**config.mk**
```make
export PLATFORM = ihp-sg13g2
export DESIGN_NAME = cmp_pipe
export DESIGN_NICKNAME = d
export VERILOG_FILES = /design/src/rtl/cmp_pipe.sv
export SDC_FILE = /design/constraint.sdc
export NUM_CORES = 1
export LEC_CHECK = 0
export BUFFER_PORTS_ARGS = -buffer_cell sg13g2_buf_1
export CORE_MARGIN = 25
export CORE_UTILIZATION = 30
export DETAILED_ROUTE_END_ITERATION = 8
export PLACE_DENSITY_LB_ADDON = 0.1
export SLEW_MARGIN = 20
export SYNTH_ARGS = -nofsm -noshare
export SYNTH_HDL_FRONTEND = slang
export SYNTH_SLANG_ARGS = --single-unit
```
**constraint.sdc**
```tcl
create_clock -name clk -period 2.2 [get_ports clk]
set_input_delay 0.44 -clock clk [delete_from_list [all_inputs] [get_ports clk]]
set_output_delay 0.44 -clock clk [all_outputs]
set_load 0.05 [all_outputs]
```
**src/rtl/cmp_pipe.sv**
```systemverilog
`timescale 1ns/1ps
// cmp_pipe: parametrised, pipelined integer compare unit for the execute stage.
//
// Compares in_a and in_b according to in_func when an operation is accepted,
// then carries the result through STAGES register slots with valid/ready
// handshakes, backpressure, flush and an opaque tag sideband.
//
// Optional feature macro: CMP_PIPE_MINMAX_EN
//   defined   : func 1100/1101/1110/1111 = MIN/MAX/MINU/MAXU, out_value = operand
//   undefined : those codes are illegal and out_value is tied to 0
//
// Parameters:
//   WIDTH  operand width (>=2)
//   STAGES register slots between input handshake and output (1..4)
//   TAG_W  sideband tag width (>=1)
//
// Ports:
//   clk, reset            rising-edge clock, asynchronous active-high reset
//   in_valid/in_ready     input handshake (in_ready has no path from in_valid)
//   in_a, in_b            operands
//   in_func               function select (bit0 negate, bit1 unsigned, bit2 less-than)
//   in_tag                tag returned unchanged with the result
//   flush                 kill all in-flight operations at the next edge
//   out_valid/out_ready   output handshake
//   out_flag              compare result
//   out_value             min/max operand, else 0
//   out_tag               tag of the result
//   out_illegal           function code was illegal
// All out_* payload ports read 0 whenever out_valid is 0.
module cmp_pipe #(
  parameter int WIDTH  = 32,
  parameter int STAGES = 2,
  parameter int TAG_W  = 5
) (
  input  logic             clk,
  input  logic             reset,
  input  logic             in_valid,
  output logic             in_ready,
  input  logic [WIDTH-1:0] in_a,
  input  logic [WIDTH-1:0] in_b,
  input  logic [3:0]       in_func,
  input  logic [TAG_W-1:0] in_tag,
  input  logic             flush,
  output logic             out_valid,
  input  logic             out_ready,
  output logic             out_flag,
  output logic [WIDTH-1:0] out_value,
  output logic [TAG_W-1:0] out_tag,
  output logic             out_illegal
);

  localparam int LAST = STAGES - 1;

  // compare primitives
  logic w_eq;
  logic w_lt;
  logic w_ltu;
  // decoded result for the operation at the input
  logic w_flag;
  logic w_illegal;
`ifdef CMP_PIPE_MINMAX_EN
  logic [WIDTH-1:0] w_value;
`endif

  // handshake control
  logic              w_accept;
  logic [STAGES-1:0] w_can_load;

  // slot state; index LAST drives the outputs
  logic [STAGES-1:0]            r_valid;
  logic [STAGES-1:0]            r_flag;
  logic [STAGES-1:0]            r_illegal;
  logic [STAGES-1:0][TAG_W-1:0] r_tag;
`ifdef CMP_PIPE_MINMAX_EN
  logic [STAGES-1:0][WIDTH-1:0] r_value;
`endif

  // Shared equality / signed / unsigned less-than on the input operands.
  always_comb begin
    w_eq  = (in_a == in_b);
    w_lt  = ($signed(in_a) < $signed(in_b));
    w_ltu = (in_a < in_b);
  end

  // Function decode: select flag (and operand for min/max); unknown codes are illegal.
  always_comb begin
    w_flag    = 1'b0;
    w_illegal = 1'b0;
`ifdef CMP_PIPE_MINMAX_EN
    w_value   = {WIDTH{1'b0}};
`endif
    case (in_func)
      4'b0000: w_flag = w_eq;
      4'b0001: w_flag = ~w_eq;
      4'b0100: w_flag = w_lt;
      4'b0101: w_flag = ~w_lt;
      4'b0110: w_flag = w_ltu;
      4'b0111: w_flag = ~w_ltu;
`ifdef CMP_PIPE_MINMAX_EN
      // min/max report (a<b) as the flag regardless of which operand is picked
      4'b1100: begin
        w_flag  = w_lt;
        w_value = w_lt ? in_a : in_b;
      end
      4'b1101: begin
        w_flag  = w_lt;
        w_value = w_lt ? in_b : in_a;
      end
      4'b1110: begin
        w_flag  = w_ltu;
        w_value = w_ltu ? in_a : in_b;
      end
      4'b1111: begin
        w_flag  = w_ltu;
        w_value = w_ltu ? in_b : in_a;
      end
`endif
      default: w_illegal = 1'b1;
    endcase
  end

  // Slot k can load if out_ready is high or any slot from k to the output is
  // empty; a running OR avoids a self-referencing vector.
  always_comb begin
    logic v_room;
    w_can_load = {STAGES{1'b0}};
    v_room     = out_ready;
    for (int k = LAST; k >= 0; k--) begin
      v_room        = v_room | ~r_valid[k];
      w_can_load[k] = v_room;
    end
  end

  assign in_ready = w_can_load[0] & ~flush;
  assign w_accept = in_valid & in_ready;

  // Slot valid bits: flush empties everything, otherwise each loadable slot
  // takes the valid of its upstream neighbour (slot 0 takes the accept).
  always_ff @(posedge clk or posedge reset) begin
    if (reset) begin
      r_valid <= {STAGES{1'b0}};
    end else if (flush) begin
      r_valid <= {STAGES{1'b0}};
    end else begin
      if (w_can_load[0]) begin
        r_valid[0] <= w_accept;
      end
      for (int k = 1; k < STAGES; k++) begin
        if (w_can_load[k]) begin
          r_valid[k] <= r_valid[k-1];
        end
      end
    end
  end

  // Slot payloads: only move when real data moves; empty slots may keep stale data.
  always_ff @(posedge clk or posedge reset) begin
    if (reset) begin
      r_flag    <= {STAGES{1'b0}};
      r_illegal <= {STAGES{1'b0}};
      r_tag     <= {(STAGES*TAG_W){1'b0}};
`ifdef CMP_PIPE_MINMAX_EN
      r_value   <= {(STAGES*WIDTH){1'b0}};
`endif
    end else begin
      if (w_accept) begin
        r_flag[0]    <= w_flag;
        r_illegal[0] <= w_illegal;
        r_tag[0]     <= in_tag;
`ifdef CMP_PIPE_MINMAX_EN
        r_value[0]   <= w_value;
`endif
      end
      for (int k = 1; k < STAGES; k++) begin
        if (w_can_load[k] && r_valid[k-1]) begin
          r_flag[k]    <= r_flag[k-1];
          r_illegal[k] <= r_illegal[k-1];
          r_tag[k]     <= r_tag[k-1];
`ifdef CMP_PIPE_MINMAX_EN
          r_value[k]   <= r_value[k-1];
`endif
        end
      end
    end
  end

  // Output gating: the last slot drives the ports, forced to 0 while it is empty.
  assign out_valid   = r_valid[LAST];
  assign out_flag    = r_valid[LAST] & r_flag[LAST];
  assign out_illegal = r_valid[LAST] & r_illegal[LAST];
  assign out_tag     = r_valid[LAST] ? r_tag[LAST] : {TAG_W{1'b0}};
`ifdef CMP_PIPE_MINMAX_EN
  assign out_value   = r_valid[LAST] ? r_value[LAST] : {WIDTH{1'b0}};
`else
  assign out_value   = {WIDTH{1'b0}};
`endif

endmodule

```
Word level (Yosys, flattened, before mapping). Cells that the tools add are included.

Word-level logic and storage cells: 39. Register bits after elaboration: 16.

Muxes and demuxes: 6. Reductions and logical operators: 5. Bitwise gates (word level): 12. Equal/unequal tests: 6. Order comparisons: 2.

Operators by type and width (count): < comparator 32 bit (2); == test 32 bit (1); == test 4 x 3 -> 1 bit, second input constant (4); inverter 1 bit (6); case mux 1 bit (6 select lines) (1); OR reduction 6 bit (1); 2-to-1 mux 5 bit (1); bitwise AND 1 bit (4); == test 4 x 1 -> 1 bit, second input constant (1); zero test 4 bit (1); nonzero test 2 bit (2); 2-to-1 mux 1 bit (3); 2-to-1 mux 2 bit (1); OR 1 bit (2); logical AND 1 bit (1).

Longest topological paths before layout. Gate-level depths: netlist (run 1).

Depth in word-level cells: 7. Mapped depth: 9. Mapped depth without buffers: 9.

Least setup slack after synthesis (run 1). No wires, ideal clock.

Path type: input to register. Start point: in out_ready. End point: reg r_flag[0]. Arrival time: 1608 ps. Path slack: 469 ps. Required time: 2077 ps. Library setup time: 123 ps. Path buffers: 0. Cell stages on the path: 8. Path through: nor2b_1 -> a21oi_1 -> a21oi_1 -> nor3_1 -> and2_1 -> nand4_1 -> a21o_1 -> nand4_1.

Cells in the longest elaborated chain, start to end: 4.

Ends and longest elaborated chain: from (decl) (line 45) `input logic out_ready,`; OR 1 bit (2 in a row) (line 129) `v_room = v_room | ~r_valid[k];`; bitwise AND 1 bit (line 134) `assign in_ready = w_can_load[0] & ~flush;`; net in_ready (line 38) `output logic in_ready,`; bitwise AND 1 bit (line 135) `assign w_accept = in_valid & in_ready;`; to (signal assigned) (line 159) `r_flag <= {STAGES{1'b0}};`; to (signal assigned) (line 167) `r_flag[0] <= w_flag;`; to (signal, indexed assignment) (line 176) `r_flag[k] <= r_flag[k-1];`; to (decl) (line 71) `logic [STAGES-1:0] r_flag;`.

The timed path passes the listed nets, and every way through them passes these cells. A chain may end at the register's enable or synchronous reset.

Worst setup path after layout (run 1).
Start point: in in_b[29]. End point: reg r_flag[0].

Cells in the longest elaborated chain, start to end: 3. Elaborated cells between the ends (all ways): 7.

Ends and longest elaborated chain: from (decl) (line 40) `input logic [WIDTH-1:0] in_b,`; < comparator 32 bit (tied with other cells) (line 82) `w_ltu = (in_a < in_b);`; inverter 1 bit (on tied branches) (line 98, 94, 96); case mux 1 bit (6 select lines) * (line 92) `case (in_func)`.

Mark *: on every way between the ends. The rest lies on a longest branch, timed or not.

==> results of run 1 <==
-- worst register-to-register path: cells and delay by family (launching register included) --
| kind | cells | stage delay, ns |
|---|---|---|
| AOI/OAI and AO/OA | 3 | 0.42 |
| DFF | 1 | 0.21 |
| and+or+nand+nor | 5 | 0.64 |
-- flip-flops by register name (all words and copies together) (netlist names) --
| register | flops |
|---|---|
| r_tag | 10 |
| r_illegal | 2 |
| r_valid | 2 |
| r_flag | 2 |
-- kinds of logic (layout without fill, tap and decap cells) --
family | count (synthesis) | after routing | synth area share, %
simple gates | 148 | 148 | 39.1
buf+inv | 56 | 119 | 10.2
mux | 12 | 12 | 6.15
compound gates | 50 | 50 | 14.3
xor+xnor | 19 | 19 | 7.79
other cells | 1 | 32 | 0.205
flops | 16 | 16 | 22.1
-- metrics by stage --
| step | hold slack [ns] | cells | worst slack, ns |
|---|---|---|---|
| after CTS | 0.295 | 396 | 0.393 |
| after detailed placement | 0.284 | 391 | 0.200 |
| final | 0.292 | 396 | 0.385 |
| after floorplan | 0.262 | 333 | 0.469 |
| after global routing | 0.328 | 396 | 0.260 |
| after global placement | 0.283 | 391 | 0.256 |
-- report_power, final --
group | switching, mW | internal (mW)
clock | 0.0642 | 0.0831
sequential | 0.0176 | 0.463
combinational | 0.185 | 0.117
total | 0.266 | 0.664
-- final cells by class --
type                            count  area, um^2  share of cell area [%]
Clock buffer                        5        72.6                    1.70
Sequential cell                    16         784                    18.4
Timing Repair Buffer               90         653                    15.3
Multi-Input combinational cell    229        2390                    56.0
Tie cell                           32         232                    5.45
Inverter                           24         131                    3.07
-- metal layers --
layer / GRT usage, % / share of wire, % / vias to the layer above / wire [um]
Metal1: - / - / 1184 / -
Metal2: 11.3 / 49 / 920 / 4650
Metal3: 8.96 / 50 / 17 / 4780
Metal4: 0 / 0.60 / 0 / 57
Metal5: 0 / 0 / - / 0
-- layout by cell type, fill, tap and decap left out --
| master | instances |
|---|---|
| nor2b_2 | 1 |
| buf_1 | 90 |
| or4_1 | 3 |
| mux2_1 | 12 |
| nor3_1 | 16 |
| inv_1 | 24 |
| xor2_1 | 10 |
| and3_2 | 1 |
| xnor2_1 | 9 |
| or2_2 | 1 |
| buf_4 | 5 |
| dfrbpq_1 | 16 |
| a21oi_1 | 17 |
| tielo | 32 |
| nand2_1 | 15 |
| nor4_1 | 7 |
| a221oi_1 | 8 |
| nand3_1 | 9 |
| and2_1 | 10 |
| nor2b_1 | 31 |
| and3_1 | 2 |
| and4_1 | 1 |
| a22oi_1 | 4 |
| o21ai_1 | 20 |
| nand4_1 | 9 |
| or2_1 | 3 |
| nand2b_1 | 17 |
| or3_1 | 2 |
| a21o_1 | 1 |
| nor2_1 | 17 |
| nand2_2 | 1 |
| nor4_2 | 2 |
-- Yosys cell counts --
library cell / number / share of area (%)
inv_1: 24 / 3.7
and2_1: 10 / 2.6
nor2b_2: 1 / 0.36
nor4_1: 7 / 2.2
xor2_1: 10 / 4.1
or2_2: 1 / 0.31
mux2_1: 12 / 6.1
nand2b_1: 17 / 4.4
dfrbpq_1: 16 / 22
buf_1: 32 / 6.6
or2_1: 3 / 0.77
nor2b_1: 31 / 7.9
a22oi_1: 4 / 1.2
nor4_2: 2 / 1.2
nand2_2: 1 / 0.31
xnor2_1: 9 / 3.7
and3_2: 1 / 0.36
a221oi_1: 8 / 3.3
and4_1: 1 / 0.41
o21ai_1: 20 / 5.1
nor3_1: 16 / 4.1
tielo: 1 / 0.20
nand2_1: 15 / 3.1
a21oi_1: 17 / 4.4
nand4_1: 9 / 2.8
nand3_1: 9 / 2.3
a21o_1: 1 / 0.36
nor2_1: 17 / 3.5
or4_1: 3 / 1.2
or3_1: 2 / 0.72
and3_1: 2 / 0.72
-- worst max path at each step --
stage | start | end | slack, ns | cells past startpoint
after floorplan | out_ready | r_flag[0]$_DFFE_PP0P_ | 0.47 | 8
after global placement | in_b[29] | r_flag[0]$_DFFE_PP0P_ | 0.26 | 10
after detailed placement | in_b[29] | r_flag[0]$_DFFE_PP0P_ | 0.20 | 10
after CTS | in_b[29] | r_flag[0]$_DFFE_PP0P_ | 0.39 | 10
after global routing | in_b[29] | r_flag[0]$_DFFE_PP0P_ | 0.26 | 10
final | in_b[29] | r_flag[0]$_DFFE_PP0P_ | 0.38 | 10
==> impl_metrics.csv, run 1 <==
group,metric,value,unit
routing,firstDrtPassIters,4,
die,num_io_pins,119,
clocking,clockBufferDepth,2,
global_route,grt_max_degree,8,
worst_setup_path,path_cells,"buf_1 -> xnor2_1 -> nand4_1 -> or4_1 -> nor4_2 -> xnor2_1 -> nand2_1 -> and4_1 -> or3_1 -> nand4_1",
clocking,cts_tree,"built",
clocking,cts.sinks,16,
die,die-height,159,um
worst_hold_path,min_to,"r_illegal[0]$_DFFE_PP0P_",
die,core_area,11400,um^2
routing,ant_nets,0,
finish,insertedDiodeCount,0,
clocking,cts_hold_buf,0,
global_route,grt.overflow.total,0,
worst_setup_path,rrSetupSlack,0.81,ns
sta,worst_pin_slew,0.282,ns
finish,area_growth,20.3,%
die,die_width,159,um
worst_setup_path,cp_data_arrival_time,1.87,ns
logic_synthesis,synthDistinctLibCells,31,
clocking,root_buffer,"buf_4",
worst_setup_path,cp_max_fo,4,
sta,slew-limit-headroom,88.8,%
global_route,antenna_found_initial,0,
sta,rsz0062_at_grt,"false",
worst_hold_path,min_path_cells,2,
routing,drtIter0Drc,53,
logic_synthesis,ys_ff_latch,16,
finish,drive_gt1_share,2.78,%
die,rows,28,
pwr,p_per_area,218,nW/um^2
worst_setup_path,cp_num_buf_inv,1,
worst_setup_path,end_kind,"register",
worst_hold_path,min_path_type,"reg2reg",
clocking,cts_setup_buffers,0,
logic_synthesis,synth_area,3540,um^2
clocking,post_cts_resize_count,0,
die,start_util,31.0,%
pwr,finalPower,0.930,mW
placement,place_congestion,0.522,
global_route,grt_pass1_vias,2349,
worst_setup_path,r2r-end,"r_flag[0]$_DFFE_PP0P_",
sta,min_period_over_period,82.5,%
finish,fill_cells,801,
worst_setup_path,worstPathRequired,2.25,ns
finish,utilization,37.3,%
worst_setup_path,cp_top_family,"simple AND/OR/NAND/NOR gates",
clocking,cts_buffers,5,
sta,fanout_violations,0,
placement,io_buffers,86,
routing,routed_wl,9.50,mm
global_route,grt_use_total,5.02,%
sta,fmax,551,MHz
worst_setup_path,critPathKind,"in2reg",
sta,setup-violations-final,0,
worst_setup_path,reg2reg_depth,8,
sta,hold_violations,0,
worst_setup_path,cp_slowest_cell,"or4_1",
logic_synthesis,syn_inst,302,
sta,period_minus_slack,1.82,ns
worst_hold_path,min_from,"r_illegal[0]$_DFFE_PP0P_",
worst_setup_path,r2r_start,"r_valid[1]$_DFFE_PP0P_",
outcome,status,"completed",
logic_synthesis,syn_area_per_cell,11.7,um^2
worst_setup_path,startpoint_type,"input pin",
die,die_area,25200,um^2
clocking,clkTransAtPathRegs,0.04,ns
routing,drt-wirelength-per-cell,24.0,um
routing,drc,0,
clocking,clkLatencyLatePin,0.18,ns
routing,viasPerCell,5.36,
finish,fin_area,4260,um^2
sta,finClkSkew,0.00306,ns
sta,setup-tns-final,0,ns
logic_synthesis,yosys_warnings,1,
placement,dpl.hpwl,8.55,mm
logic_synthesis,seq_area_frac_synth,22.1,%
finish,nets,476,
global_route,grt_pass1_wl,14.5,mm
placement,place_area,4190,um^2
flow_run,maxCapViolCount,0,
sta,slew_violations,0,
worst_setup_path,cpPeakStageDelay,0.32,ns
pwr,p_leak,455,nW
clocking,htreeDepth,2,
pwr,ir_drop,3.07,mV
routing,vias,2121,
die,nWellTaps,0,
No activity file was read; power rests on OpenSTA's default activity.
==> run 2: changes to the inputs <==
clock period = 1.6 ns   (was 2.2 ns; I/O delays follow)
==> impl_metrics.csv, run 2 (same netlist as run 1, synthesis figures left out) <==
group,metric,value,unit
outcome,status,"completed",
clocking,cts_setup_buffers,0,
clocking,cts.sinks,16,
worst_setup_path,cp_max_fo,3,
die,num_io_pins,119,
clocking,clkLatencyLatePin,0.18,ns
placement,io_buffers,86,
sta,rsz0062_at_grt,"true",
die,die-height,159,um
die,die_width,159,um
worst_setup_path,end_kind,"register",
finish,final_common_cell,"buf_1",
worst_setup_path,cp_common_cell,"nand4_1",
sta,worst_pin_slew,0.286,ns
routing,drc,0,
finish,insertedDiodeCount,0,
global_route,busiest_layer,"Metal2",
placement,place_congestion,0.520,
die,start_util,31.0,%
clocking,root_buffer,"buf_4",
finish,mostFrequentLayoutCells,"buf_1 (147), tielo (32), nor2b_1 (31)",
finish,area_growth,39.0,%
global_route,antenna_found_initial,0,
pwr,ir_drop,2.73,mV
routing,viasPerCell,4.89,
die,nWellTaps,0,
global_route,gr-usage-metal2,12.3,%
routing,ant_nets,0,
sta,setup-tns-final,0,ns
global_route,grt_max_degree,9,
global_route,grt_pass1_wl,15.3,mm
routing,vias,2284,
worst_setup_path,critPathKind,"in2reg",
sta,fanout_violations,0,
die,rows,28,
sta,min_period_over_period,95.3,%
finish,fill_cells,794,
placement,place_area,4720,um^2
routing,drtIter0Drc,89,
routing,firstDrtPassIters,4,
sta,period_minus_slack,1.53,ns
die,core_area,11400,um^2
clocking,clockBufferDepth,2,
global_route,grt_pass1_vias,2489,
routing,routed_wl,9.94,mm
routing,drt-wirelength-per-cell,21.3,um
worst_setup_path,path_cells,"buf_2 -> xnor2_1 -> nand4_1 -> or4_1 -> buf_1 -> nor3_2 -> o21ai_1 -> a221oi_1 -> or3_1 -> nand4_1",
worst_setup_path,cpPeakStageDelay,0.28,ns
worst_setup_path,startpoint_type,"input pin",
finish,nets,547,
sta,fin_ws,0.0750,ns
finish,fin_area,4920,um^2
sta,fmax,656,MHz
finish,max_flop_register,"r_tag",
clocking,clkTransAtPathRegs,0.04,ns
global_route,grt.overflow.total,0,
worst_hold_path,min_path_type,"reg2reg",
finish,drive_gt1_share,6.42,%
sta,finClkSkew,0.00438,ns
placement,pre_cts_ws,-0.170,ns
worst_setup_path,cp_slowest_cell,"or4_1",
sta,hold_violations,0,
global_route,grt_use_total,5.24,%
global_route,grt.metal4_usage,0,%
finish,largest_reg_flops,10,
sta,holdWs,0.293,ns
sta,setup-violations-final,0,
clocking,cts_buffers,5,
pwr,p_per_area,273,nW/um^2
sta,slew-limit-headroom,88.6,%
die,die_area,25200,um^2
clocking,htreeDepth,2,
worst_setup_path,worstPathRequired,1.66,ns
flow_run,maxCapViolCount,0,
sta,slew_violations,0,
clocking,cts_tree,"built",
global_route,grt.metal3_usage,8.98,%
pwr,p_leak,414,nW
worst_setup_path,cp_data_arrival_time,1.58,ns
placement,dpl.hpwl,8.97,mm
## run 2: cell types whose count changed in the layout (fill, tap and decap cells not counted), sizes merged
cell,previous run,this run
buf,95,166
## run 2: area by class of cell
cell class,count,area [um^2],share of cell area [%]
sequential,16,784,15.9
timing repair buffer,161,1270,25.9
clock buffer,5,72.6,1.47
inverter,24,131,2.65
multi-input combinational,229,2430,49.4
tie,32,232,4.72
## run 2: layer usage
layer	part of all wire (%)	wire, um
Metal3	48	4750
Metal2	52	5130
Metal5	0	0
Metal4	0.60	60
## run 2: worst max-delay path: cells and delay by family
| kind | cells | cell delay, ns |
|---|---|---|
| XOR/XNOR | 1 | 0.10 |
| buffers and inverters | 2 | 0.16 |
| AND/OR/NAND/NOR | 5 | 0.74 |
| AO/OA/AOI/OAI | 2 | 0.25 |
## run 2: repair_timing
action	4_1_cts	5_1_grt
hold buffers	0	0
resized for setup	0	19
endpoints found under the setup margin	0	1
## run 2: through the flow
stage | power [mW] | utilization [%] | cells
floorplan | 0.973 | - | 333
global placement | 1.12 | 41.3 | 462
detailed placement | 1.12 | 41.3 | 462
CTS | 1.33 | 41.9 | 467
global route | 1.43 | 43.1 | 467
finish | 1.34 | 43.1 | 467
## run 2: worst paths after layout
path                       slack [ns]                startpoint                       end  cells after the start
hold / removal                   0.29  r_illegal[0]$_DFFE_PP0P_  r_illegal[0]$_DFFE_PP0P_                      2
setup reg to reg                 0.35    r_valid[1]$_DFFE_PP0P_     r_flag[0]$_DFFE_PP0P_                      8
setup / recovery                 0.07                  in_b[30]     r_flag[0]$_DFFE_PP0P_                     10
max in group asynchronous        0.96                     reset    r_valid[1]$_DFFE_PP0P_                      3
hold reg to reg                  0.29  r_illegal[0]$_DFFE_PP0P_  r_illegal[0]$_DFFE_PP0P_                      2
min in group asynchronous        0.35                     reset      r_tag[9]$_DFFE_PP0P_                      2
## run 2: report_power, final
| part | switching [mW] | internal [mW] |
|---|---|---|
| sequential | 0.0227 | 0.636 |
| combinational | 0.268 | 0.202 |
| clock | 0.0971 | 0.114 |
| total | 0.388 | 0.953 |
==> run 3: changes to the inputs <==
ABC_AREA = 1   (was unset)
==> impl_metrics.csv, run 3 <==
group,metric,value,unit
sta,rsz0062_at_grt,"false",
sta,setup-tns-final,0,ns
finish,area_growth,20.8,%
clocking,root_buffer,"buf_4",
sta,period_minus_slack,1.34,ns
global_route,grt_pass1_vias,2232,
pwr,netSwitchingFraction,28.9,%
sta,setup-violations-final,0,
routing,vias,2043,
worst_setup_path,startpoint_type,"input pin",
logic_synthesis,syn_inst,353,
global_route,grt_max_degree,9,
sta,finClkSkew,0.00200,ns
logic_synthesis,ys_top_cells_by_count,"nand2_1 (76), inv_1 (57), nor2_1 (42)",
logic_synthesis,yosys_warnings,1,
pwr,p_per_area,287,nW/um^2
worst_setup_path,cp_data_arrival_time,1.41,ns
pwr,clockPowerShare,16.5,%
clocking,htreeDepth,2,
sta,fmax,748,MHz
placement,io_buffers,86,
global_route,grt_use_total,4.56,%
logic_synthesis,synthFlopType,"dfrbpq_1",
worst_setup_path,r2r_start,"r_valid[1]$_DFFE_PP0P_",
worst_setup_path,worstPathRequired,1.67,ns
finish,max_flop_register,"r_tag",
pwr,power.internal,0.862,mW
logic_synthesis,synth_most_common_cell,"nand2_1",
clocking,clkTransAtPathRegs,0.03,ns
outcome,status,"completed",
worst_hold_path,min_from,"r_flag[1]$_DFFE_PP0P_",
finish,largest_reg_flops,10,
worst_hold_path,min_path_type,"reg2reg",
sta,slew_violations,0,
finish,mostFrequentLayoutCells,"buf_1 (93), nand2_1 (76), inv_1 (57)",
logic_synthesis,syn_area_per_cell,9.89,um^2
clocking,post_cts_resize_count,0,
pwr,p_leak,445,nW
logic_synthesis,synth_area,3490,um^2
worst_setup_path,startpoint,"in_b[10]",
logic_synthesis,synth_area_leaders,"dfrbpq_1 (22%), nand2_1 (16%), inv_1 (8.9%)",
die,rows,28,
logic_synthesis,seq_area_frac_synth,22.4,%
routing,ant_nets,0,
global_route,grt.overflow.total,0,
logic_synthesis,synth_top_area_share,22.4,%
die,die_width,158,um
placement,place_area,4150,um^2
sta,worst_pin_slew,0.238,ns
flow_run,maxCapViolCount,0,
pwr,ir_drop,5.43,mV
finish,final_common_cell,"buf_1",
routing,drt-wirelength-per-cell,19.0,um
finish,fin_area,4220,um^2
routing,routed_wl,8.53,mm
die,num_io_pins,119,
clocking,clockBufferDepth,2,
finish,drive_gt1_share,7.59,%
worst_setup_path,end_kind,"register",
finish,utilization,37.2,%
die,start_util,30.8,%
logic_synthesis,ys_ff_latch,16,
pwr,finalPower,1.21,mW
placement,place_congestion,0.502,
routing,drtIter0Drc,60,
die,core_area,11300,um^2
logic_synthesis,synth_mux_area_share,2.60,%
routing,viasPerCell,4.56,
logic_synthesis,synth_compound_area_share,10.9,%
clocking,cts_buffers,5,
logic_synthesis,synthDistinctLibCells,27,
worst_setup_path,critPathKind,"in2reg",
routing,firstDrtPassIters,4,
finish,insertedDiodeCount,0,
pwr,p_comb_share,31.3,%
clocking,clkLatencyLatePin,0.18,ns
die,nWellTaps,0,
clocking,cts.sinks,16,
logic_synthesis,synth-simple-area-share,46.0,%
pwr,p_switching,0.350,mW
clocking,cts_hold_buf,0,
sta,slew-limit-headroom,90.5,%
global_route,grt_pass1_wl,12.8,mm
placement,dpl.hpwl,7.82,mm
clocking,cts_setup_buffers,0,
logic_synthesis,synth_xor_area_share,0.831,%
sta,fanout_violations,0,
finish,nets,528,
pwr,seqPwrFrac,52.2,%
sta,min_period_over_period,83.6,%
worst_setup_path,cp_max_fo,2,
die,die-height,158,um
clocking,cts_tree,"built",
sta,hold_violations,0,
routing,drc,0,
die,die_area,24900,um^2
global_route,antenna_found_initial,0,
logic_synthesis,synth_comb_area_leader,"simple AND/OR/NAND/NOR gates",
logic_synthesis,synth_top_cell_by_area,"dfrbpq_1",
==> run 3: cell families after synthesis <==
family | Yosys count
muxes | 5
other | 1
xor gates and xnor gates | 2
DFF | 16
buffers and inverters | 96
AOI/OAI and AO/OA | 41
and+or+nand+nor | 192
==> run 3: power by group through the flow <==
stage               combinational [mW]  clock [mW]  sequential (mW)
floorplan                        0.294           0            0.637
global route                     0.427       0.223            0.639
finish                           0.379       0.200            0.633
global placement                 0.376           0            0.638
CTS                              0.378       0.208            0.634
detailed placement               0.377           0            0.639
==> run 3: area by class of cell <==
cell class	instances	area (um^2)
Fill cell	814	7110
Multi-Input combinational cell	240	2110
Sequential cell	16	784
Timing Repair Buffer	93	675
Inverter	62	347
Tie cell	32	232
Clock buffer	5	72.6
==> run 3: worst paths after layout <==
path                                             to  slack, ns  cells after the start
setup reg to reg           r_illegal[0]$_DFFE_PP0P_       0.59                      7
min in group asynchronous  r_illegal[0]$_DFFE_PP0P_       0.45                      2
setup / recovery              r_flag[0]$_DFFE_PP0P_       0.26                     17
hold reg to reg               r_flag[1]$_DFFE_PP0P_       0.29                      2
max in group asynchronous      r_tag[4]$_DFFE_PP0P_       0.92                      3
hold / removal                r_flag[1]$_DFFE_PP0P_       0.29                      2
==> run 3: layer usage <==
layer | vias to the layer above | global-route usage [%] | wire (um)
Metal5 | - | 0 | 0
Metal1 | 1220 | - | -
Metal2 | 821 | 11.0 | 4720
Metal3 | 2 | 7.62 | 3810
Metal4 | 0 | 0 | 1
==> run 3: through the flow <==
step	worst slack, ns	hold WS [ns]	cells
after CTS	0.251	0.284	448
after detailed placement	0.0650	0.283	443
after floorplan	0.149	0.267	384
final	0.263	0.293	448
after global routing	0.0719	0.299	448
after global placement	0.0637	0.278	443
==> run 3: critical path: stages <==
cell      delay (ns)
buf_1           0.06
inv_1           0.03
nand2_1         0.05
nand2_1         0.08
nor2_2          0.07
nand4_1         0.12
nand2b_1        0.14
nor2_1          0.07
nand2_1         0.06
nand2_1         0.04
nand2_1         0.06
nand2_1         0.04
nand2_1         0.05
nand3_1         0.04
nand2_1         0.07
nor2_2          0.07
nor2b_2         0.03
